This design was run with a modified .lib file in place of the original IHP SG13G2 PDK's. Gate delays, capacitances and power were changed (see the excerpt below), so these are not the results of the original IHP SG13G2. The PDK's .lef, .gds and wire RC files are unchanged.

===== src/rtl/sram_arbiter_if.sv =====
// rtl/sram_arbiter_if.sv - one master's request/response bus into the SRAM arbiter
interface sram_arbiter_if #(
  parameter int ADDRBIT = 16,
  parameter int DATABIT = 32
);
  logic                   req;
  logic                   wen;
  logic [ADDRBIT-1:0]     addr;
  logic [DATABIT-1:0]     wdata;
  logic [DATABIT/8-1:0]   byte_en;
  logic                   ready;
  logic [DATABIT-1:0]     rdata;

  modport master (output req, wen, addr, wdata, byte_en, input ready, rdata);
  modport slave  (input req, wen, addr, wdata, byte_en, output ready, rdata);
endinterface


===== src/rtl/sram_arbiter.sv =====
// rtl/sram_arbiter.sv - round-robin two-master arbiter and sequencer for the single-port SOC RAM
module sram_arbiter #(
  parameter int ADDRBIT     = 16,
  parameter int DATABIT     = 32,
  parameter int WAIT_STATES = 0
) (
  input  logic                 clk,
  input  logic                 rst,
  sram_arbiter_if.slave        m0,
  sram_arbiter_if.slave        m1,
  output logic [ADDRBIT-1:0]   ram_addr,
  output logic [DATABIT-1:0]   ram_wdata,
  output logic                 ram_wen,
  output logic [DATABIT/8-1:0] ram_byte_en,
  input  logic [DATABIT-1:0]   ram_rdata
);
  localparam int BEBIT = DATABIT / 8;
  localparam logic [3:0] WS = 4'(WAIT_STATES);

  typedef enum logic [1:0] {IDLE, BUSY, DONE} state_t;

  state_t             state;
  state_t             state_next;
  logic               sel;
  logic               last_gnt;
  logic               wen_q;
  logic [ADDRBIT-1:0] addr_q;
  logic [DATABIT-1:0] wdata_q;
  logic [BEBIT-1:0]   be_q;
  logic [DATABIT-1:0] rdata_q;
  logic [3:0]         wait_cnt;
  logic               gnt_any;
  logic               gnt_sel;
  logic               last_cycle;

  // Next-state logic and round-robin grant decision; a tie goes to the master that did not win last.
  always_comb begin
    state_next = state;
    gnt_any    = 1'b0;
    gnt_sel    = 1'b0;
    last_cycle = (state == BUSY) && (wait_cnt == WS);
    case (state)
      IDLE: begin
        if (m0.req && m1.req) begin
          gnt_any = 1'b1;
          gnt_sel = ~last_gnt;
        end else if (m0.req) begin
          gnt_any = 1'b1;
          gnt_sel = 1'b0;
        end else if (m1.req) begin
          gnt_any = 1'b1;
          gnt_sel = 1'b1;
        end
        if (gnt_any) state_next = BUSY;
      end
      BUSY:    if (last_cycle) state_next = DONE;
      DONE:    state_next = IDLE;
      default: state_next = IDLE;
    endcase
  end

  // State register; reset lands in IDLE so ram_wen falls the moment rst rises.
  always_ff @(posedge clk or posedge rst) begin
    if (rst) state <= IDLE;
    else     state <= state_next;
  end

  // Command latch, wait counter, read capture and grant history.
  always_ff @(posedge clk or posedge rst) begin
    if (rst) begin
      sel      <= 1'b0;
      last_gnt <= 1'b1;
      wen_q    <= 1'b0;
      addr_q   <= '0;
      wdata_q  <= '0;
      be_q     <= '0;
      rdata_q  <= '0;
      wait_cnt <= '0;
    end else begin
      case (state)
        IDLE: begin
          if (gnt_any) begin
            sel      <= gnt_sel;
            wen_q    <= gnt_sel ? m1.wen     : m0.wen;
            addr_q   <= gnt_sel ? m1.addr    : m0.addr;
            wdata_q  <= gnt_sel ? m1.wdata   : m0.wdata;
            be_q     <= gnt_sel ? m1.byte_en : m0.byte_en;
            wait_cnt <= '0;
          end
        end
        BUSY: begin
          if (wait_cnt != WS) wait_cnt <= wait_cnt + 4'd1;
          if (last_cycle && !wen_q) rdata_q <= ram_rdata;
        end
        DONE:    last_gnt <= sel;
        default: ;
      endcase
    end
  end

  // RAM drive during BUSY only; the write strobe fires in the final BUSY cycle so each access writes once.
  always_comb begin
    ram_addr    = '0;
    ram_wdata   = '0;
    ram_byte_en = '0;
    ram_wen     = 1'b0;
    if (state == BUSY) begin
      ram_addr    = addr_q;
      ram_wdata   = wdata_q;
      ram_byte_en = be_q;
      ram_wen     = wen_q & last_cycle;
    end
  end

  // Completion pulse and read data steered to the selected master; writes return zero data.
  always_comb begin
    m0.ready = (state == DONE) && !sel;
    m1.ready = (state == DONE) && sel;
    m0.rdata = (m0.ready && !wen_q) ? rdata_q : '0;
    m1.rdata = (m1.ready && !wen_q) ? rdata_q : '0;
  end
endmodule


===== src/flat_wrapper.sv =====
// flat-port wrapper written by rule: the top's interface ports become plain ports
module sram_arbiter_flat 
#(
  parameter int ADDRBIT     = 16,
  parameter int DATABIT     = 32,
  parameter int WAIT_STATES = 0
)
  (clk, rst, ram_addr, ram_wdata, ram_wen, ram_byte_en, ram_rdata, m0_req, m0_wen, m0_addr, m0_wdata, m0_byte_en, m0_ready, m0_rdata, m1_req, m1_wen, m1_addr, m1_wdata, m1_byte_en, m1_ready, m1_rdata);
  sram_arbiter_if #(.ADDRBIT(ADDRBIT), .DATABIT(DATABIT)) m0_i ();
  sram_arbiter_if #(.ADDRBIT(ADDRBIT), .DATABIT(DATABIT)) m1_i ();
  input  logic clk;
  input  logic rst;
  output logic [ADDRBIT-1:0] ram_addr;
  output logic [DATABIT-1:0] ram_wdata;
  output logic ram_wen;
  output logic [DATABIT/8-1:0] ram_byte_en;
  input  logic [DATABIT-1:0] ram_rdata;
  input wire logic [$bits(m0_i.req)-1:0] m0_req;
  input wire logic [$bits(m0_i.wen)-1:0] m0_wen;
  input wire logic [$bits(m0_i.addr)-1:0] m0_addr;
  input wire logic [$bits(m0_i.wdata)-1:0] m0_wdata;
  input wire logic [$bits(m0_i.byte_en)-1:0] m0_byte_en;
  output wire logic [$bits(m0_i.ready)-1:0] m0_ready;
  output wire logic [$bits(m0_i.rdata)-1:0] m0_rdata;
  input wire logic [$bits(m1_i.req)-1:0] m1_req;
  input wire logic [$bits(m1_i.wen)-1:0] m1_wen;
  input wire logic [$bits(m1_i.addr)-1:0] m1_addr;
  input wire logic [$bits(m1_i.wdata)-1:0] m1_wdata;
  input wire logic [$bits(m1_i.byte_en)-1:0] m1_byte_en;
  output wire logic [$bits(m1_i.ready)-1:0] m1_ready;
  output wire logic [$bits(m1_i.rdata)-1:0] m1_rdata;
  assign m0_i.req = m0_req;
  assign m0_i.wen = m0_wen;
  assign m0_i.addr = m0_addr;
  assign m0_i.wdata = m0_wdata;
  assign m0_i.byte_en = m0_byte_en;
  assign m0_ready = m0_i.ready;
  assign m0_rdata = m0_i.rdata;
  assign m1_i.req = m1_req;
  assign m1_i.wen = m1_wen;
  assign m1_i.addr = m1_addr;
  assign m1_i.wdata = m1_wdata;
  assign m1_i.byte_en = m1_byte_en;
  assign m1_ready = m1_i.ready;
  assign m1_rdata = m1_i.rdata;
  sram_arbiter #(.ADDRBIT(ADDRBIT), .DATABIT(DATABIT), .WAIT_STATES(WAIT_STATES)) u_core (.clk(clk), .rst(rst), .m0(m0_i), .m1(m1_i), .ram_addr(ram_addr), .ram_wdata(ram_wdata), .ram_wen(ram_wen), .ram_byte_en(ram_byte_en), .ram_rdata(ram_rdata));
endmodule

===== config.mk =====
export PLATFORM = ihp-sg13g2
export DESIGN_NAME = sram_arbiter_flat
export DESIGN_NICKNAME = d
export VERILOG_FILES = /design/src/rtl/sram_arbiter_if.sv /design/src/rtl/sram_arbiter.sv /design/src/flat_wrapper.sv
export SDC_FILE = /design/constraint.sdc
export NUM_CORES = 1
export LEC_CHECK = 0
export ABC_AREA = 1
export BUFFER_PORTS_ARGS = -buffer_cell sg13g2_buf_4
export CORE_ASPECT_RATIO = 0.8
export CORE_MARGIN = 24
export CORE_UTILIZATION = 41
export DETAILED_ROUTE_END_ITERATION = 12
export GPL_TIMING_DRIVEN = 1
export LIB_FILES = /design/modified/sg13g2_stdcell_typ_1p20V_25C.lib
export PLACE_DENSITY = 0.67
export SETUP_SLACK_MARGIN = 0.1
export SLEW_MARGIN = 0
export SYNTH_ARGS = -nofsm -noshare
export SYNTH_HDL_FRONTEND = slang
export SYNTH_SLANG_ARGS = --single-unit

===== constraint.sdc =====
create_clock -name clk -period 4.58 [get_ports clk]
set_input_delay 0.229 -clock clk [delete_from_list [all_inputs] [get_ports clk]]
set_output_delay 0.229 -clock clk [all_outputs]
set_load 0.005 [all_outputs]

===== ihp-sg13g2_excerpts/config.mk =====
# Excerpt of ihp-sg13g2/config.mk
# The design's config.mk overrides what is set with ?=.
export DONT_USE_CELLS += \
sg13g2_lgcp_1 \
sg13g2_sighold \
sg13g2_slgcp_1 \
sg13g2_dfrbp_2
export IO_PLACER_V ?= Metal2
export IO_PLACER_H ?= Metal3
export MIN_ROUTING_LAYER    ?= Metal2
export MAX_ROUTING_LAYER    ?= Metal5

===== ihp-sg13g2_excerpts/tech.lef =====
# Excerpt of ihp-sg13g2/lef/sg13g2_tech.lef
LAYER Metal1
  TYPE ROUTING ;
  DIRECTION HORIZONTAL ;
  PITCH 0.42 ;
  WIDTH 0.16 ;
END Metal1
LAYER Metal2
  TYPE ROUTING ;
  DIRECTION VERTICAL ;
  PITCH 0.48 ;
  WIDTH 0.20 ;
END Metal2
LAYER Metal3
  TYPE ROUTING ;
  DIRECTION HORIZONTAL ;
  PITCH 0.42 ;
  WIDTH 0.20 ;
END Metal3
LAYER Metal4
  TYPE ROUTING ;
  DIRECTION VERTICAL ;
  PITCH 0.48 ;
  WIDTH 0.20 ;
END Metal4
LAYER Metal5
  TYPE ROUTING ;
  DIRECTION HORIZONTAL ;
  PITCH 0.42 ;
  WIDTH 0.20 ;
END Metal5
# Excerpt of ihp-sg13g2/lef/sg13g2_stdcell.lef
SITE CoreSite
  CLASS CORE ;
  SIZE 0.48 BY 3.78 ;
END CoreSite

===== ihp-sg13g2_excerpts/setRC.tcl =====
# Excerpt of ihp-sg13g2/setRC.tcl
# kohm/um and pF/um, for estimates until the routed wires are extracted.
set_layer_rc -layer Metal2 -resistance 2.53519E-03 -capacitance 1.69121E-04
set_layer_rc -layer Metal3 -resistance 1.54329E-03 -capacitance 1.82832E-04
set_layer_rc -layer Metal4 -resistance 6.31424E-04 -capacitance 1.66454E-04
set_layer_rc -layer Metal5 -resistance 6.84051E-04 -capacitance 8.57431E-05
set_wire_rc -signal -resistance 2.07259E-03 -capacitance 1.73072E-04
set_wire_rc -clock -resistance 2.48603E-03 -capacitance 1.44812E-04

===== ihp-sg13g2_excerpts/modified/cells.lib =====
/* Modified .lib (not the original IHP SG13G2 values) */
/* An excerpt, not the whole library; the values are the modified ones that the flow read. It holds,
   for a selection of cell families, the type with the most instances after synthesis (run 1). Some
   cells of the worst setup path after synthesis (run 1) are included. Some of that path's arcs have
   their delay table, with only the index points near the path's slews and loads. The other tables
   are samples, cut to their first index points. Everything else is left out. */
/* /design/modified/sg13g2_stdcell_typ_1p20V_25C.lib (modified) */
library (sg13g2_stdcell_typ_1p20V_25C) {
  delay_model : table_lookup;
  capacitive_load_unit (1,pf);
  leakage_power_unit : "1pW";
  time_unit : "1ns";
  voltage_unit : "1V";
  input_threshold_pct_fall : 50;
  input_threshold_pct_rise : 50;
  nom_voltage : 1.2;
  output_threshold_pct_fall : 50;
  output_threshold_pct_rise : 50;
  slew_lower_threshold_pct_fall : 20;
  slew_lower_threshold_pct_rise : 20;
  slew_upper_threshold_pct_fall : 80;
  slew_upper_threshold_pct_rise : 80;
  power_lut_template (POWER_7x7ds1) {
    variable_1 : input_transition_time;
    variable_2 : total_output_net_capacitance;
  }
  lu_table_template (TIMING_DELAY_7x7ds1) {
    variable_1 : input_net_transition;
    variable_2 : total_output_net_capacitance;
  }
  power_lut_template (passive_POWER_7x1ds1) {
    variable_1 : input_transition_time;
  }
  cell (sg13g2_a21oi_1) {
    area : 9.072;
    cell_leakage_power : 58.3833;
    pin (Y) {
      direction : "output";
      function : "!((A1*A2)+B1)";
      max_capacitance : 0.3;
      timing () {
        related_pin : "A1";
        timing_sense : negative_unate;
        timing_type : combinational;
        cell_rise (TIMING_DELAY_7x7ds1) {
          index_1 ("0.0186, 0.0966");
          index_2 ("0.001, 0.0234, 0.039");
          values ( \
            "0.0337753, 0.128666, 0.19349", \
            "0.0523064, 0.152037, 0.217166" \
          );
        }
      }
      internal_power () {
        related_pin : "B1";
        rise_power (POWER_7x7ds1) {
          index_1 ("0.0186, 0.0966, 0.174");
          index_2 ("0.001, 0.0234");
          values ( \
            "0.0039686, 0.00476042", \
            "0.00386341, 0.00432002", \
            "0.00413593, 0.00418455" \
          );
        }
      }
    }
    pin (A1) {
      direction : "input";
      capacitance : 0.00367698;
      rise_capacitance : 0.00364282;
      fall_capacitance : 0.00371114;
    }
    pin (A2) {
      direction : "input";
      capacitance : 0.00372038;
      rise_capacitance : 0.0037769;
      fall_capacitance : 0.00366386;
    }
    pin (B1) {
      direction : "input";
      capacitance : 0.00351151;
      rise_capacitance : 0.00359754;
      fall_capacitance : 0.0034255;
    }
  }
  cell (sg13g2_buf_2) {
    area : 9.072;
    cell_leakage_power : 96.2189;
    pin (X) {
      direction : "output";
      function : "A";
      max_capacitance : 0.6;
    }
    pin (A) {
      direction : "input";
      capacitance : 0.00327407;
      rise_capacitance : 0.00332875;
      fall_capacitance : 0.0032194;
    }
  }
  cell (sg13g2_buf_4) {
    area : 14.5152;
    pin (X) {
      direction : "output";
      function : "A";
      max_capacitance : 1.2;
      timing () {
        related_pin : "A";
        timing_sense : positive_unate;
        timing_type : combinational;
        cell_fall (TIMING_DELAY_7x7ds1) {
          index_1 ("0.0966, 0.174");
          index_2 ("0.001, 0.0936, 0.156");
          values ( \
            "0.0858668, 0.141947, 0.172537", \
            "0.107091, 0.164966, 0.195529" \
          );
        }
      }
    }
    pin (A) {
      direction : "input";
      capacitance : 0.00462769;
      rise_capacitance : 0.004824;
      fall_capacitance : 0.00443139;
    }
  }
  cell (sg13g2_dfrbpq_1) {
    area : 48.9888;
    cell_leakage_power : 296.099;
    pin (Q) {
      direction : "output";
      function : "IQ";
      max_capacitance : 0.3;
      timing () {
        related_pin : "CLK";
        timing_sense : non_unate;
        timing_type : rising_edge;
        cell_fall (TIMING_DELAY_7x7ds1) {
          index_1 ("0.0186, 0.0966");
          index_2 ("0.001, 0.0234, 0.039");
          values ( \
            "0.163542, 0.221665, 0.258355", \
            "0.203408, 0.261664, 0.298499" \
          );
        }
      }
    }
    pin (CLK) {
      direction : "input";
      capacitance : 0.00293586;
      rise_capacitance : 0.00314751;
      fall_capacitance : 0.00268893;
      internal_power () {
        rise_power (passive_POWER_7x1ds1) {
          index_1 ("0.0186, 0.0966, 0.174");
          values ( \
            "0.0184482, 0.017803, 0.0178471" \
          );
        }
      }
    }
    pin (D) {
      direction : "input";
      capacitance : 0.0015048;
      rise_capacitance : 0.0014941;
      fall_capacitance : 0.0015155;
    }
    pin (RESET_B) {
      direction : "input";
      capacitance : 0.00539186;
      rise_capacitance : 0.00540239;
      fall_capacitance : 0.00538308;
    }
    ff (IQ,IQN) {
      clear : "RESET_B'";
      clocked_on : "CLK";
      next_state : "D";
    }
  }
  cell (sg13g2_inv_1) {
    area : 5.4432;
    cell_leakage_power : 32.7617;
    pin (Y) {
      direction : "output";
      function : "!(A)";
      max_capacitance : 0.3;
      internal_power () {
        related_pin : "A";
        rise_power (POWER_7x7ds1) {
          index_1 ("0.0186, 0.0966, 0.174");
          index_2 ("0.001, 0.0234");
          values ( \
            "0.00267233, 0.00343645", \
            "0.00267154, 0.0030111", \
            "0.00299446, 0.00291306" \
          );
        }
      }
    }
    pin (A) {
      direction : "input";
      capacitance : 0.00324022;
      rise_capacitance : 0.0032987;
      fall_capacitance : 0.00318175;
    }
  }
  cell (sg13g2_inv_2) {
    area : 7.2576;
    pin (Y) {
      direction : "output";
      function : "!(A)";
      max_capacitance : 0.6;
      timing () {
        related_pin : "A";
        timing_sense : negative_unate;
        timing_type : combinational;
        cell_rise (TIMING_DELAY_7x7ds1) {
          index_1 ("0.0186, 0.0966");
          index_2 ("0.001, 0.0468");
          values ( \
            "0.0209217, 0.0986335", \
            "0.0393863, 0.148258" \
          );
        }
      }
    }
    pin (A) {
      direction : "input";
      capacitance : 0.00641261;
      rise_capacitance : 0.00652733;
      fall_capacitance : 0.00629789;
    }
  }
  cell (sg13g2_mux2_1) {
    area : 18.144;
    cell_leakage_power : 209.388;
    pin (X) {
      direction : "output";
      function : "(!S*A0)+(S*A1)";
      max_capacitance : 0.3;
      timing () {
        related_pin : "A0";
        timing_sense : positive_unate;
        timing_type : combinational;
        cell_rise (TIMING_DELAY_7x7ds1) {
          index_1 ("0.0186, 0.0966");
          index_2 ("0.001, 0.0234");
          values ( \
            "0.0528785, 0.100146", \
            "0.0766482, 0.124138" \
          );
        }
      }
    }
    pin (A0) {
      direction : "input";
      capacitance : 0.00361472;
      rise_capacitance : 0.00366991;
      fall_capacitance : 0.0035595;
    }
    pin (A1) {
      direction : "input";
      capacitance : 0.00374999;
      rise_capacitance : 0.00380497;
      fall_capacitance : 0.00369502;
    }
    pin (S) {
      direction : "input";
      capacitance : 0.0065654;
      rise_capacitance : 0.00662557;
      fall_capacitance : 0.00650524;
    }
  }
  cell (sg13g2_nand2_1) {
    area : 7.2576;
    cell_leakage_power : 39.8103;
    pin (Y) {
      direction : "output";
      function : "!(A*B)";
      max_capacitance : 0.3;
    }
    pin (A) {
      direction : "input";
      capacitance : 0.00346312;
      rise_capacitance : 0.00351317;
      fall_capacitance : 0.00341306;
    }
    pin (B) {
      direction : "input";
      capacitance : 0.00357374;
      rise_capacitance : 0.00371524;
      fall_capacitance : 0.00343224;
    }
  }
  cell (sg13g2_nand2_2) {
    area : 10.8864;
    pin (Y) {
      direction : "output";
      function : "!(A*B)";
      max_capacitance : 0.6;
      timing () {
        related_pin : "A";
        timing_sense : negative_unate;
        timing_type : combinational;
        cell_fall (TIMING_DELAY_7x7ds1) {
          index_1 ("0.0966, 0.174, 0.3294");
          index_2 ("0.001, 0.0468");
          values ( \
            "0.053044, 0.185175", \
            "0.0659007, 0.224369", \
            "0.0832057, 0.286035" \
          );
        }
      }
    }
    pin (A) {
      direction : "input";
      capacitance : 0.00670994;
      rise_capacitance : 0.00682106;
      fall_capacitance : 0.00659884;
    }
    pin (B) {
      direction : "input";
      capacitance : 0.00685576;
      rise_capacitance : 0.00714277;
      fall_capacitance : 0.00656874;
    }
  }
  cell (sg13g2_nor2_1) {
    area : 7.2576;
    cell_leakage_power : 36.4863;
    pin (Y) {
      direction : "output";
      function : "!(A+B)";
      max_capacitance : 0.3;
      timing () {
        related_pin : "B";
        timing_sense : negative_unate;
        timing_type : combinational;
        cell_rise (TIMING_DELAY_7x7ds1) {
          index_1 ("0.0186, 0.0966, 0.174");
          index_2 ("0.001, 0.0234, 0.039");
          values ( \
            "0.0315449, 0.149417, 0.2296", \
            "0.0519033, 0.180837, 0.261109", \
            "0.0629, 0.21044, 0.291857" \
          );
        }
      }
    }
    pin (A) {
      direction : "input";
      capacitance : 0.00407451;
      rise_capacitance : 0.00403632;
      fall_capacitance : 0.0041127;
    }
    pin (B) {
      direction : "input";
      capacitance : 0.00391154;
      rise_capacitance : 0.00401031;
      fall_capacitance : 0.00381276;
    }
  }
  cell (sg13g2_o21ai_1) {
    area : 9.072;
    cell_leakage_power : 54.4552;
    pin (Y) {
      direction : "output";
      function : "!((A1+A2)*B1)";
      max_capacitance : 0.3;
      timing () {
        related_pin : "A1";
        timing_sense : negative_unate;
        timing_type : combinational;
        cell_rise (TIMING_DELAY_7x7ds1) {
          index_1 ("0.0186, 0.0966, 0.174");
          index_2 ("0.001, 0.0234");
          values ( \
            "0.082215, 0.275061", \
            "0.117278, 0.314919", \
            "0.140077, 0.349031" \
          );
        }
      }
    }
    pin (A1) {
      direction : "input";
      capacitance : 0.00330412;
      rise_capacitance : 0.0033949;
      fall_capacitance : 0.00321334;
    }
    pin (A2) {
      direction : "input";
      capacitance : 0.00327379;
      rise_capacitance : 0.00345699;
      fall_capacitance : 0.00309059;
    }
    pin (B1) {
      direction : "input";
      capacitance : 0.00314544;
      rise_capacitance : 0.00323363;
      fall_capacitance : 0.00305725;
    }
  }
  cell (sg13g2_xnor2_1) {
    area : 14.5152;
    cell_leakage_power : 151.918;
    pin (Y) {
      direction : "output";
      function : "!(A^B)";
      max_capacitance : 0.3;
      timing () {
        related_pin : "A";
        timing_sense : non_unate;
        timing_type : combinational;
        cell_rise (TIMING_DELAY_7x7ds1) {
          index_1 ("0.0186, 0.0966, 0.174");
          index_2 ("0.001, 0.0234");
          values ( \
            "0.0456927, 0.156589", \
            "0.0688278, 0.18361", \
            "0.0831996, 0.206948" \
          );
        }
      }
    }
    pin (A) {
      direction : "input";
      capacitance : 0.00663371;
      rise_capacitance : 0.00667288;
      fall_capacitance : 0.00659455;
    }
    pin (B) {
      direction : "input";
      capacitance : 0.00600421;
      rise_capacitance : 0.00602934;
      fall_capacitance : 0.00597907;
    }
  }
}

The following results are with the modified .lib, not the original.
### Word level (Yosys, flattened, before mapping)

Index checks and enable logic that the tools add are counted.

| cells by class | value |
|---|---|
| reductions and logical operators | 17 |
| add/sub/neg operators | 1 |
| bitwise operators | 2 |
| mux-type cells | 24 |
| equality and inequality tests | 6 |

Operators by type and width:

| kind | number |
|---|---|
| 2-to-1 mux 32 bit | 4 |
| 2-to-1 mux 16 bit | 2 |
| 2-to-1 mux 4 bit | 4 |
| 2-to-1 mux 1 bit | 10 |
| case mux 4 bit (2 select lines) | 1 |
| logical AND 1 bit | 7 |
| inequality test 2 x 1 -> 1 bit, second input constant | 3 |
| AND reduction 2 bit | 3 |
| adder 4 x 1 -> 4 bit, second input constant | 1 |
| zero test 4 bit | 1 |
| 2-to-1 mux 2 bit | 2 |
| case mux 2 bit (2 select lines) | 1 |
| nonzero test 4 bit | 1 |
| AND reduction 3 bit | 1 |
| equality test 2 x 1 -> 1 bit, second input constant | 1 |
| equality test 2 bit, second input constant | 1 |
| zero test 1 bit | 2 |
| zero test 2 bit | 1 |
| inequality test 2 bit, second input constant | 1 |
| nonzero test 2 bit | 1 |
| bitwise AND 1 bit | 1 |
| inverter 1 bit | 1 |

| word-level totals | value |
|---|---|
| bits of input ports | 142 |
| flip-flop bits (word level) | 93 |
| output and inout port bits | 119 |
| word-level logic and storage cells | 59 |

### Logic depth before layout (Yosys ltp)

Gate-level depths: netlist (run 1).

| depth | value |
|---|---|
| word-level depth | 7 |
| gate-level depth with buffers | 7 |
| mapped depth without buffers | 6 |

### Worst setup path before layout (run 1)

No wires, ideal clock.

| timing path | value |
|---|---|
| path type | flip-flop to output port |
| from | register u_core.state[0] |
| to | output m0_rdata[10] |
| data arrival time | 0.693 ns |
| cell stages (with the launch flop) | 7 |
| path buffers | 1 |
| slack | 3.658 ns |
| required time | 4.351 ns |
| cells stage by stage | dfrbpq_1 inv_2 nand2_1 nor2_1 nand2_2 buf_4 nor2_1 |

| between the ends | value |
|---|---|
| longest elaborated chain between the ends | 4 |

Ends and longest elaborated chain:

| what | RTL line | text |
|---|---|---|
| from (decl) | sram_arbiter.sv:22 | `state_t state;` |
| from (signal assigned) | sram_arbiter.sv:65 | `else state <= state_next;` |
| equality test 2 bit | sram_arbiter.sv:117 | `m0.ready = (state == DONE) && !sel;` |
| logical AND 1 bit | sram_arbiter.sv:117 |  |
| via m0_ready | flat_wrapper.sv:23 | `output wire logic [$bits(m0_i.ready)-1:0] m0_ready;` |
| logical AND 1 bit | sram_arbiter.sv:119 | `m0.rdata = (m0.ready && !wen_q) ? rdata_q : '0;` |
| 2-to-1 mux 32 bit | sram_arbiter.sv:119 |  |
| to (decl) | flat_wrapper.sv:24 | `output wire logic [$bits(m0_i.rdata)-1:0] m0_rdata;` |

The timed path passes the listed nets, and every way through them passes these cells.

### Worst setup path in the final report (run 1)

| timing path | value |
|---|---|
| from | register u_core.wen_q |
| to | output m0_rdata[10] |

| between the ends | value |
|---|---|
| longest elaborated chain between the ends | 3 |

Ends and longest elaborated chain:

| what | RTL line | text |
|---|---|---|
| from (decl) | sram_arbiter.sv:26 | `logic wen_q;` |
| from (signal assigned) | sram_arbiter.sv:84 | `wen_q <= gnt_sel ? m1.wen : m0.wen;` |
| zero test 1 bit | sram_arbiter.sv:119 |  |
| logical AND 1 bit | sram_arbiter.sv:119 |  |
| 2-to-1 mux 32 bit | sram_arbiter.sv:119 |  |

No other way between the ends.

### The excerpt's cells in the synthesized netlist (run 1)

Cells by type:

| cell type | number | area (µm²) |
|---|---|---|
| inv_1 | 234 | 1273.7 |
| nor2_1 | 174 | 1262.8 |
| a21oi_1 | 153 | 1388.0 |
| dfrbpq_1 | 93 | 4556.0 |
| buf_2 | 22 | 199.6 |
| buf_4 | 10 | 145.2 |
| nand2_1 | 6 | 43.5 |
| nand2_2 | 4 | 43.5 |
| mux2_1 | 1 | 18.1 |
| xnor2_1 | 1 | 14.5 |
| o21ai_1 | 1 | 9.1 |
| inv_2 | 1 | 7.3 |
| types not in the excerpt (11) | 104 | 1326.3 |
| total | 804 | 10287.6 |

### Cell delays on the worst setup path before layout (run 1)

No wires, ideal clock.

| start of the path | value |
|---|---|
| path type | flip-flop to output port |
| clock arrival at the launching flip-flop | 0.0000 ns |

Arc by arc:

| cell type | arc | edges | input slew (ns) | load capacitance (pF) | cell delay (ns) | arrival at the output (ns) |
|---|---|---|---|---|---|---|
| dfrbpq_1 | CLK -> Q | rise -> fall | 0.0000 | 0.0170 | 0.1955 | 0.1955 |
| inv_2 | A -> Y | fall -> rise | 0.0639 | 0.0070 | 0.0442 | 0.2397 |
| nand2_1 | A -> Y | rise -> fall | 0.0353 | 0.0075 | 0.0691 | 0.3088 |
| nor2_1 | B -> Y | fall -> rise | 0.0645 | 0.0118 | 0.1036 | 0.4124 |
| nand2_2 | A -> Y | rise -> fall | 0.1068 | 0.0209 | 0.1137 | 0.5261 |
| buf_4 | A -> X | fall -> fall | 0.0966 | 0.0381 | 0.1084 | 0.6344 |
| nor2_1 | B -> Y | fall -> rise | 0.0390 | 0.0050 | 0.0584 | 0.6929 |

| end of the path | value |
|---|---|
| data arrival time | 0.6929 ns |
| required time | 4.3510 ns |
| slack | 3.6581 ns |

The following results are with the modified .lib, not the original.
==> run summary, run 1 <==
TIMING
-------------------------------------------------------------------------------
Timing-limited maximum frequency .................................      559 MHz
RSZ-0062 raised after global routing .............................        false
Fraction of the cycle the final worst path needs .................        0.391
Worst-case clock skew ............................................   0.00565 ns
Worst relative slew slack ........................................        0.895
Actual transition at the worst max-transition pin ................     0.264 ns
Pins over their fanout limit .....................................            1
Post-layout minimum cycle time ...................................      1.79 ns
Final setup vio count ............................................            0
Number of pins with negative max-slew slack in the final report ..            0
Setup Total Neg Slack ............................................         0 ns
Final Hold Vio Count .............................................            0
Worst setup margin ...............................................      2.79 ns

DRT
-------------------------------------------------------------------------------
Vias per cell ....................................................         5.00
Post-route ant nets ..............................................            0
Via total after detailed routing .................................         5590
Remaining routing DRC violations .................................            0
Number of DRC violations after detailed-routing iteration 0 ......          237
Initial DRT Pass Iterations ......................................            4
Total routed wirelength ..........................................      28.0 mm
Avg WL per Cell ..................................................      25.1 um

WORST SETUP PATH
-------------------------------------------------------------------------------
Peak fanout along the critical path ..............................            8
Data required time at the worst endpoint .........................      4.35 ns
Series of cell instances along the critical path ................. inv_1, buf_1, nand2_2, buf_1, buf_1, nor2_1, buf_4
Critical path startpoint ......................................... u_core.wen_q
CP Capture Point ................................................. m0_rdata[10]
Number of cells traversed by the worst register-to-register path .            8
Signal arrival time at the worst endpoint ........................      1.56 ns
CP startpoint kind ...............................................         flop
Critical path class ..............................................   reg -> out
Slowest stage cell on the critical path .......................... sg13g2_dfrbpq_1
Critical Path End Type ...........................................   output pin
CP peak stage delay ..............................................      0.22 ns
Slack of the worst reg-to-reg path ...............................      3.04 ns
Cell seen most often among critical-path stages .................. sg13g2_buf_1
RR Startpoint .................................................... u_core.state[0]
Terminus of the critical flop-to-flop path ....................... u_core.wdata_q[25]

GLOBAL ROUTING
-------------------------------------------------------------------------------
GRT Overall Usage ................................................       0.0872
Number of global-route vias before repair ........................         6152
Remaining Overflow, GRT ..........................................            0
Initial antenna violation count ..................................            0
Maximum number of pins on one net before global-route repair .....           17
First-pass GRT wire length .......................................      42.6 mm

CLOCK TREE
-------------------------------------------------------------------------------
Number of buffers on the longest clock path ......................            2
Clock-pin slew on the worst setup and hold paths .................      0.02 ns
Total of hold buffers inserted after clock tree synthesis ........            0
TritonCTS clock tree .............................................        built
Clock tree root buffer cell ...................................... sg13g2_buf_8
Count of cells resized by post-cts repair ........................            0
Htree depth ......................................................            4
Number of clock sinks ............................................           93
Worst skew pair latency ..........................................      0.27 ns
Cts bufs inserted ................................................           17
Buffer count from post-CTS setup fixing ..........................            0

FLOORPLAN
-------------------------------------------------------------------------------
Num tapcells .....................................................            0
Die ar. ..........................................................    42700 um2
Initial Utilization ..............................................        0.428
Number of top-level pins .........................................          261
Site Rows ........................................................           36
Die extent in x ..................................................       225 um
Core outline area ................................................    24000 um2
Height of the die ................................................       190 um

YOSYS
-------------------------------------------------------------------------------
Post-synthesis net count .........................................          946
Part of the Yosys area used for sequential elements ..............        0.443
Synthesis warning total ..........................................            1
Synth top area share .............................................        0.443
Library cells used by synthesis ..................................           23
Synthesized area .................................................    10300 um2
Leading post-synthesis cells by cell area ........................ sg13g2_dfrbpq_1 44%, sg13g2_a21oi_1 13%, sg13g2_inv_1 12%
Synth Instances ..................................................          804
Most instantiated flip-flop cell in the synthesis netlist ........ sg13g2_dfrbpq_1
Library cell with the largest summed area after synthesis ........ sg13g2_dfrbpq_1
Number of synthesized register bits ..............................           93
Avg Cell Area, Syn ...............................................     12.8 um2

PLACEMENT
-------------------------------------------------------------------------------
Final HPWL from detailed placement ...............................      24.2 mm
Number of placed instances with taps included ....................         1098
Port Buffers .....................................................          260
Final estimated routing congestion in global placement ...........        0.565
Minimum setup slack after placement ..............................      2.95 ns

PWR
-------------------------------------------------------------------------------
Combinational Power Share ........................................        0.342
Part of the total power dissipated in the clock network ..........        0.183
PwrDens ..........................................................   395 nW/um2
Internal power ...................................................      4.56 mW
Sequential fraction of design power ..............................        0.475
Leakage dissipation ..............................................       331 nW
Switching Power ..................................................      1.31 mW
Switching portion of total power .................................        0.223
Peak supply drop .................................................      4.71 mV

RUN STATUS
-------------------------------------------------------------------------------
Violations in the final reports .................................. fanout limit
Status ........................................................... finished, violations left

FINISH
-------------------------------------------------------------------------------
Total area of multi-input combinational cells ....................     3870 um2
Fillcell total ...................................................         1346
Fraction of final layout cells sized beyond drive strength 1 .....        0.275
Non-Filler Instances .............................................         1118
Final core utilization ...........................................        0.618
Area growth, synth to finish .....................................        44.5%
Number of nets in the layout .....................................         1259
Antenna Diode Count ..............................................            0
Combined flip-flop and latch cell area ...........................     4560 um2

RUN
-------------------------------------------------------------------------------
Max-cap violations ...............................................            0

HOLD PATH
-------------------------------------------------------------------------------
Min-delay worst type .............................................    in -> reg

[layout make-up]
cell class,instances,area share
Timing Repair Buffer,345,0.295
Clock inverter,3,0.00110
Multi-Input combinational cell,425,0.260
Inverter,235,0.0862
Clock buffer,17,0.0504
Sequential cell,93,0.307
[routing by layer]
layer | track usage | part of all wire | wire length, um
Metal5 | 0 | 0 | 0
Metal4 | 0 | 0.012 | 330
Metal3 | 0.131 | 0.41 | 11400
Metal2 | 0.228 | 0.58 | 16300
[how the worst min path moves through the flow]
stage,depth (start not counted),endpoint,slack [ns],from
floorplan,2,u_core.rdata_q[0],0.26,u_core.rdata_q[0]
global placement,2,u_core.rdata_q[29],0.27,u_core.rdata_q[29]
detailed placement,2,u_core.rdata_q[31],0.27,u_core.rdata_q[31]
CTS,3,u_core.rdata_q[1],0.08,ram_rdata[1]
global route,3,u_core.rdata_q[26],0.08,ram_rdata[26]
finish,3,u_core.rdata_q[26],0.10,ram_rdata[26]
[power groups by stage]
| stage | combinational, mW | sequential [mW] | clock (mW) |
|---|---|---|---|
| 5_1_grt | 2.20 | 2.81 | 1.12 |
| 3_3_place_gp | 2.01 | 2.80 | 0 |
| 3_5_place_dp | 2.02 | 2.80 | 0 |
| 2_1_floorplan | 1.29 | 2.79 | 0 |
| 4_1_cts | 2.03 | 2.79 | 1.09 |
| 6_report | 2.01 | 2.79 | 1.08 |
[critical path: cells and delay by family (launching register included)]
kind / cells / cell delay (ns)
buf+inv: 5 / 0.82
flops: 1 / 0.22
simple gates: 2 / 0.23
[logic make-up (layout without fill, tap and decap cells)]
kind of cell / after synthesis / after routing / synth area share
flops: 93 / 93 / 0.443
xor+xnor: 1 / 1 / 0.00141
compound gates: 229 / 229 / 0.232
simple gates: 194 / 194 / 0.141
buf+inv: 286 / 600 / 0.181
mux: 1 / 1 / 0.00176
[synth_stat cells, types with 4 or more instances]
| library cell | n |
|---|---|
| sg13g2_buf_2 | 22 |
| sg13g2_nor2_1 | 174 |
| sg13g2_a21oi_1 | 153 |
| sg13g2_buf_8 | 6 |
| sg13g2_buf_1 | 13 |
| sg13g2_nand2_1 | 6 |
| sg13g2_a21o_1 | 52 |
| sg13g2_a21oi_2 | 21 |
| sg13g2_inv_1 | 234 |
| sg13g2_nand2_2 | 4 |
| sg13g2_buf_4 | 10 |
| sg13g2_dfrbpq_1 | 93 |
[flip-flops by register name (all words and copies together) (netlist names)]
name	count
u_core.rdata_q	32
u_core.wdata_q	32
u_core.addr_q	16
u_core.be_q	4
u_core.wait_cnt	4
u_core.state	2
u_core.last_gnt	1
u_core.sel	1
u_core.wen_q	1
[metrics by stage]
step,hold slack [ns],area (um2),total power [mW]
after floorplan,0.257,10300,4.08
after global placement,0.266,14100,4.81
after detailed placement,0.268,14100,4.82
after CTS,0.0750,14900,5.91
after global routing,0.0790,14900,6.13
final,0.104,14900,5.87
[cell usage in the layout, fill, tap and decap left out]
cell	n
sg13g2_a21o_1	52
sg13g2_a21oi_1	153
sg13g2_a21oi_2	21
sg13g2_a22oi_1	2
sg13g2_buf_1	85
sg13g2_buf_16	16
sg13g2_buf_4	260
sg13g2_buf_8	1
sg13g2_dfrbpq_1	93
sg13g2_inv_1	237
sg13g2_inv_2	1
sg13g2_mux2_1	1
sg13g2_nand2_1	6
sg13g2_nand2_2	4
sg13g2_nand2b_1	1
sg13g2_nand3_1	2
sg13g2_nor2_1	174
sg13g2_nor2_2	3
sg13g2_nor2b_1	2
sg13g2_nor3_1	1
sg13g2_nor3_2	1
sg13g2_o21ai_1	1
sg13g2_xnor2_1	1
No activity file was read; power rests on OpenSTA's default activity.
==> run 2: changes to the inputs <==
--- a/config.mk
+++ b/config.mk
@@ -13,7 +13,7 @@
 export DETAILED_ROUTE_END_ITERATION = 12
 export GPL_TIMING_DRIVEN = 1
 export LIB_FILES = /design/modified/sg13g2_stdcell_typ_1p20V_25C.lib
-export PLACE_DENSITY = 0.67
+export PLACE_DENSITY = 0.7
 export SETUP_SLACK_MARGIN = 0.1
 export SLEW_MARGIN = 0
 export SYNTH_ARGS = -nofsm -noshare
==> constraint.sdc (replaced) <==
create_clock -name clk -period 1.6 [get_ports clk]
set_input_delay 0.08 -clock clk [delete_from_list [all_inputs] [get_ports clk]]
set_output_delay 0.08 -clock clk [all_outputs]
set_load 0.005 [all_outputs]
The following results are with the modified .lib, not the original.
==> run 2 against run 1 <==
  * The run still ends with fanout limit unresolved
  * Global-route usage grew 0.35 points
  * Combinational power increased to 3.0 times the previous value
  * Non-clock buffer count is 64 higher
  * Power grew to 2.9 times the previous value
  * Clock-buffer cell count stayed put
  * First-iteration DRC count is 65% higher
  * Clock skew hardly changed
  * Largest power group unchanged
==> run summary, run 2 (synthesized netlist as in run 1, its figures left out) <==
GLOBAL ROUTING
------------------------------------------------------------------------------
Initial antenna violation count .................................            0   unchanged
Remaining Overflow, GRT .........................................            0   unchanged
GRT Overall Usage ...............................................       0.0907   +0.00349
Maximum number of pins on one net before global-route repair ....           17   unchanged
Number of global-route vias before repair .......................         6351   +3.2%
First-pass GRT wire length ......................................      44.3 mm   +4.0%

TIMING
------------------------------------------------------------------------------
Number of pins with negative max-slew slack in the final report .            0   unchanged
Worst setup margin ..............................................     0.220 ns   -2.57 ns
Final Hold Vio Count ............................................            0   unchanged
Worst relative slew slack .......................................        0.888   -0.00664
Setup Total Neg Slack ...........................................         0 ns   unchanged
Final setup vio count ...........................................            0   unchanged
Worst-case clock skew ...........................................   0.00613 ns   +0.000476 ns
Timing-limited maximum frequency ................................      725 MHz
Fraction of the cycle the final worst path needs ................        0.862
Actual transition at the worst max-transition pin ...............     0.281 ns   +0.0166 ns
RSZ-0062 raised after global routing ............................        false
Pins over their fanout limit ....................................            1   unchanged
Post-layout minimum cycle time ..................................      1.38 ns

PWR
------------------------------------------------------------------------------
Peak supply drop ................................................      9.95 mV   +110%
Leakage dissipation .............................................       319 nW   -3.6%
PwrDens .........................................................  1090 nW/um2   +180%

WORST SETUP PATH
------------------------------------------------------------------------------
Signal arrival time at the worst endpoint .......................      1.30 ns   -0.26 ns
CP startpoint kind ..............................................         flop
Peak fanout along the critical path .............................            7   -1
Critical path class .............................................   reg -> out
Critical Path End Type ..........................................   output pin
Data required time at the worst endpoint ........................      1.52 ns   -2.83 ns

DRT
------------------------------------------------------------------------------
Post-route ant nets .............................................            0   unchanged
Number of DRC violations after detailed-routing iteration 0 .....          391   +65%
Remaining routing DRC violations ................................            0   unchanged
Vias per cell ...................................................         4.99   -0.29%
Avg WL per Cell .................................................      24.7 um   -1.5%
Initial DRT Pass Iterations .....................................            4   unchanged
Total routed wirelength .........................................      29.2 mm   +4.2%
Via total after detailed routing ................................         5893   +5.4%

FINISH
------------------------------------------------------------------------------
Regs by FF count ................................................ u_core.rdata_q (32), u_core.wdata_q (32), u_core.addr_q (16)
Area growth, synth to finish ....................................        53.0%
Fraction of final layout cells sized beyond drive strength 1 ....        0.272   -0.00218
Number of nets in the layout ....................................         1323   +5.1%
Antenna Diode Count .............................................            0   unchanged
Top library cells by usage in the layout, fill and taps aside ... 261 x sg13g2_buf_4, 235 x sg13g2_inv_1, 174 x sg13g2_nor2_1, 153 x sg13g2_a21oi_1, 99 x sg13g2_buf_1
Most common cell after layout, fill and taps aside .............. sg13g2_buf_4

FLOORPLAN
------------------------------------------------------------------------------
Die ar. .........................................................    42700 um2   unchanged
Die extent in x .................................................       225 um   unchanged
Num tapcells ....................................................            0   unchanged
Site Rows .......................................................           36   unchanged
Initial Utilization .............................................        0.428   unchanged
Core outline area ...............................................    24000 um2   unchanged
Number of top-level pins ........................................          261   unchanged
Height of the die ...............................................       190 um   unchanged

CLOCK TREE
------------------------------------------------------------------------------
Cts bufs inserted ...............................................           17   unchanged
Clock-pin slew on the worst setup and hold paths ................      0.02 ns   about the same
Worst skew pair latency .........................................      0.28 ns   about the same
TritonCTS clock tree ............................................        built
Htree depth .....................................................            4   unchanged
Number of buffers on the longest clock path .....................            2   unchanged
Clock tree root buffer cell ..................................... sg13g2_buf_8
Number of clock sinks ...........................................           93   unchanged

PLACEMENT
------------------------------------------------------------------------------
Final estimated routing congestion in global placement ..........        0.559   -1.2%
Minimum setup slack after placement .............................     0.317 ns   -2.63 ns
Final HPWL from detailed placement ..............................      24.7 mm   +1.7%
Port Buffers ....................................................          260   unchanged

HOLD PATH
------------------------------------------------------------------------------
Min-delay worst type ............................................    in -> reg

RUN STATUS
------------------------------------------------------------------------------
Violations in the final reports ................................. fanout limit
Status .......................................................... finished, violations left

RUN
------------------------------------------------------------------------------
Max-cap violations ..............................................            0   unchanged

run 2: changes by cell type in the layout (fill, tap and decap cells not counted), sizes merged:
cell / delta
dlygate4sd3: +37
buf: +27
run 2: stage by stage:
step | util | hold WS [ns] | power, mW | area, um2 | instances
floorplan | - | 0.176 | 11.7 | 10300 | 804
global placement | 0.595 | 0.234 | 13.9 | 14300 | 1118
detailed placement | 0.595 | 0.234 | 14.0 | 14300 | 1118
CTS | 0.650 | 0.00163 | 17.2 | 15600 | 1172
global route | 0.655 | 0.00170 | 17.9 | 15700 | 1182
finish | 0.655 | 0.0250 | 17.2 | 15700 | 1182
run 2: path summary, 6_finish.rpt:
check / startpoint / end / slack (ns) / cells past startpoint
min in group asynchronous: rst / u_core.rdata_q[19] / 0.07 / 2
max reg2reg: u_core.state[0] / u_core.wdata_q[28] / 0.31 / 8
min reg2reg: u_core.rdata_q[29] / u_core.rdata_q[29] / 0.28 / 2
max in group asynchronous: rst / u_core.wdata_q[3] / 1.06 / 4
max: u_core.state[0] / m0_rdata[11] / 0.22 / 8
min: m0_wdata[10] / u_core.wdata_q[10] / 0.03 / 4
run 2: where the power goes:
| group | switching, mW | internal, mW |
|---|---|---|
| Combinational | 2.78 | 3.33 |
| Clock | 0.771 | 2.30 |
| Sequential | 0.267 | 7.71 |
| Total | 3.82 | 13.3 |
run 2: worst max-delay path: stages, from the launching register on:
cell and delay (ns):
sg13g2_dfrbpq_1 0.21, sg13g2_inv_2 0.05, sg13g2_nand2_1 0.07, sg13g2_nor2_1 0.14
sg13g2_nand2_2 0.15, sg13g2_buf_1 0.09, sg13g2_buf_1 0.12, sg13g2_nor2_1 0.10
sg13g2_buf_4 0.10
run 2: cell type report:
class                   instances  area [um2]
fillers                      1265        8300
repair buffers                409        5260
flip-flops and latches         93        4560
multi-input cells             425        3870
inverters                     235        1280
clock buffers                  17         749
clock inverters                 3        16.3
run 2: repair_timing:
action,CTS,global route
hold buffers,34,3
gates resized for setup,0,3
setup buffers,0,7
setup endpoints to repair,0,59
endpoints found under the hold margin,33,3
run 2: layer usage:
layer	GRT usage	part of all wire	wire length, um
Metal2	0.243	0.59	17300
Metal3	0.132	0.40	11500
Metal4	0	0.013	386
Metal5	0	0	0
==> run 3: changes to the inputs <==
--- a/config.mk
+++ b/config.mk
@@ -12,6 +12,7 @@
 export CORE_UTILIZATION = 41
 export DETAILED_ROUTE_END_ITERATION = 12
 export GPL_TIMING_DRIVEN = 1
+export HOLD_SLACK_MARGIN = 0.15
 export LIB_FILES = /design/modified/sg13g2_stdcell_typ_1p20V_25C.lib
 export PLACE_DENSITY = 0.7
 export SETUP_SLACK_MARGIN = 0.1
The following results are with the modified .lib, not the original.
==> run 3 against run 2 <==
  * The run still ends with fanout limit unresolved
  * Sequential share of layout area decreased by 2.8 points
  * Clock skew about the same
  * Setup slack got worse by 0.065 ns
  * Die area unchanged
  * Sequential power about the same
  * Hold slack improved by 0.14 ns
  * Clock power about the same
  * Critical path type is now reg -> reg
  * Critical path depth unchanged
==> run summary, run 3 (synthesized netlist as in run 1, its figures left out) <==
DRT
------------------------------------------------------------------------------
Total routed wirelength .........................................      32.2 mm   +10%
Vias per cell ...................................................         5.09   +2.1%
Via total after detailed routing ................................         6533   +11%
Initial DRT Pass Iterations .....................................            4   unchanged
Remaining routing DRC violations ................................            0   unchanged
Post-route ant nets .............................................            0   unchanged
Metal3 wire length ..............................................      12.0 mm   +3.5%
Metal4 wire len .................................................      1.13 mm   +190%
Total routed wire length on the Metal2 layer ....................      19.1 mm   +11%
Max Used Layer ..................................................       Metal4
Avg WL per Cell .................................................      25.1 um   +1.5%
Number of DRC violations after detailed-routing iteration 0 .....          466   +19%

CLOCK TREE
------------------------------------------------------------------------------
Htree depth .....................................................            4   unchanged
Clock-pin slew on the worst setup and hold paths ................      0.02 ns   about the same
Worst skew pair latency .........................................      0.28 ns   about the same
TritonCTS clock tree ............................................        built
Cts bufs inserted ...............................................           17   unchanged
Number of clock sinks ...........................................           93   unchanged
Clock tree root buffer cell ..................................... sg13g2_buf_8
Number of buffers on the longest clock path .....................            2   unchanged

FINISH
------------------------------------------------------------------------------
Combined flip-flop and latch cell area ..........................     4560 um2   unchanged
Fraction of final layout cells sized beyond drive strength 1 ....        0.253   -0.0193
Number of nets in the layout ....................................         1425   +7.7%
Total area of multi-input combinational cells ...................     3880 um2   +0.19%
Most common cell after layout, fill and taps aside .............. sg13g2_buf_4
Fillcell total ..................................................         1101   -13%
Top library cells by usage in the layout, fill and taps aside ... 261 x sg13g2_buf_4, 235 x sg13g2_inv_1, 172 x sg13g2_nor2_1, 153 x sg13g2_a21oi_1, 139 x sg13g2_dlygate4sd3_1
Regs by FF count ................................................ u_core.rdata_q (32), u_core.wdata_q (32), u_core.addr_q (16)
Antenna Diode Count .............................................            0   unchanged
Area growth, synth to finish ....................................        69.3%

WORST SETUP PATH
------------------------------------------------------------------------------
CP startpoint kind ..............................................         flop
Peak fanout along the critical path .............................            8   +1
Signal arrival time at the worst endpoint .......................      1.60 ns   +0.30 ns
Data required time at the worst endpoint ........................      1.75 ns   +0.23 ns
Critical Path End Type ..........................................         flop
Critical path class .............................................   reg -> reg

TIMING
------------------------------------------------------------------------------
Setup Total Neg Slack ...........................................         0 ns   unchanged
Post-layout minimum cycle time ..................................      1.44 ns   +0.0652 ns
Final setup vio count ...........................................            0   unchanged
Final Hold Vio Count ............................................            0   unchanged
Worst-case clock skew ...........................................   0.00607 ns   -0.0000545 ns
Worst relative slew slack .......................................        0.892   +0.00356
Actual transition at the worst max-transition pin ...............     0.272 ns   -0.00892 ns
Number of pins with negative max-slew slack in the final report .            0   unchanged
Pins over their fanout limit ....................................            1   unchanged
Fraction of the cycle the final worst path needs ................        0.903   +0.0407
Timing-limited maximum frequency ................................      692 MHz   -4.5%
Worst hold slack ................................................     0.163 ns   +0.138 ns
RSZ-0062 raised after global routing ............................         true

FLOORPLAN
------------------------------------------------------------------------------
Core outline area ...............................................    24000 um2   unchanged
Num tapcells ....................................................            0   unchanged
Height of the die ...............................................       190 um   unchanged
Die extent in x .................................................       225 um   unchanged
Initial Utilization .............................................        0.428   unchanged
Die ar. .........................................................    42700 um2   unchanged
Number of top-level pins ........................................          261   unchanged
Site Rows .......................................................           36   unchanged

RUN STATUS
------------------------------------------------------------------------------
Violations in the final reports ................................. fanout limit
Status .......................................................... finished, violations left

GLOBAL ROUTING
------------------------------------------------------------------------------
Remaining Overflow, GRT .........................................            0   unchanged
GRT Overall Usage ...............................................       0.0999   +0.00920
Initial antenna violation count .................................            0   unchanged
Number of global-route vias before repair .......................         6867   +8.1%
First-pass GRT wire length ......................................      49.0 mm   +10%
Maximum number of pins on one net before global-route repair ....           17   unchanged

PWR
------------------------------------------------------------------------------
Switching portion of total power ................................        0.223   +0.000307
Peak supply drop ................................................      12.1 mV   +21%
Internal power ..................................................      13.7 mW   +2.9%
PwrDens .........................................................  1010 nW/um2   -7.0%
Sequential fraction of design power .............................        0.452   -0.013
Part of the total power dissipated in the clock network .........        0.174   -0.005
Combinational Power Share .......................................        0.374   +0.018
Leakage dissipation .............................................       294 nW   -7.8%
Switching Power .................................................      3.94 mW   +3.1%

RUN
------------------------------------------------------------------------------
Max-cap violations ..............................................            0   unchanged

PLACEMENT
------------------------------------------------------------------------------
Final estimated routing congestion in global placement ..........        0.559   unchanged
Final HPWL from detailed placement ..............................      24.7 mm   unchanged
Port Buffers ....................................................          260   unchanged

HOLD PATH
------------------------------------------------------------------------------
Min-delay worst type ............................................    in -> reg

run 3: changes by cell type in the layout (fill, tap and decap cells not counted):
cell,delta
sg13g2_nor2_1,-2
sg13g2_buf_2,+1
sg13g2_dlygate4sd3_1,+102
sg13g2_nor2_2,+2
sg13g2_buf_1,-1
run 3: area by class of cell:
cell class                      instances  area share
Clock inverter                          3    0.000938
Sequential cell                        93       0.262
Inverter                              235      0.0738
Clock buffer                           17      0.0430
Timing Repair Buffer                  511       0.398
Multi-Input combinational cell        425       0.223
run 3: final timing paths:
path | start | endpoint | slack [ns] | cells past startpoint
worst min-delay path | m1_req | u_core.sel | 0.16 | 5
worst max register to register | u_core.state[0] | u_core.wdata_q[5] | 0.16 | 8
min in group asynchronous | rst | u_core.rdata_q[19] | 0.40 | 3
worst max-delay path | u_core.state[0] | u_core.wdata_q[5] | 0.16 | 8
worst min register to register | u_core.rdata_q[29] | u_core.rdata_q[29] | 0.28 | 2
max in group asynchronous | rst | u_core.wdata_q[3] | 0.72 | 5
run 3: critical path, cell delays in order, from the launching register on:
cell                  delay (ns)
sg13g2_dfrbpq_1             0.23
sg13g2_nor2_2               0.13
sg13g2_buf_1                0.12
sg13g2_buf_1                0.16
sg13g2_buf_1                0.19
sg13g2_a21oi_1              0.08
sg13g2_inv_1                0.05
sg13g2_a21o_1               0.07
sg13g2_dlygate4sd3_1        0.30
run 3: layer usage:
layer	vias to the layer above	global-route usage
Metal2	2950	0.277
Metal1	3436	-
Metal5	-	0
Metal4	0	0.00246
Metal3	147	0.136
run 3: stage by stage:
| step | std cells | setup slack (ns) | utilization | cell area [um2] | total power [mW] |
|---|---|---|---|---|---|
| 6_report | 1284 | 0.155 | 0.724 | 17400 | 17.7 |
| 5_1_grt | 1284 | 0.0594 | 0.724 | 17400 | 18.4 |
| 4_1_cts | 1277 | 0.119 | 0.722 | 17300 | 17.6 |
| 3_5_place_dp | 1118 | 0.317 | 0.595 | 14300 | 14.0 |
| 3_3_place_gp | 1118 | 0.390 | 0.595 | 14300 | 13.9 |
| 2_1_floorplan | 804 | 0.275 | - | 10300 | 11.7 |
run 3: what timing repair did:
item                                    CTS  global route
resized for setup                         0             6
hold buffers                            139             0
setup buffers                             0             7
hold endpoints to repair                 87             0
endpoints found under the setup margin    0            66
run 3: power groups by stage:
stage / registers, mW / logic [mW] / clock network, mW
final: 7.99 / 6.61 / 3.07
after global routing: 8.05 / 7.16 / 3.20
after CTS: 7.98 / 6.54 / 3.11
after detailed placement: 8.02 / 5.97 / 0
after global placement: 8.00 / 5.92 / 0
after floorplan: 7.97 / 3.70 / 0
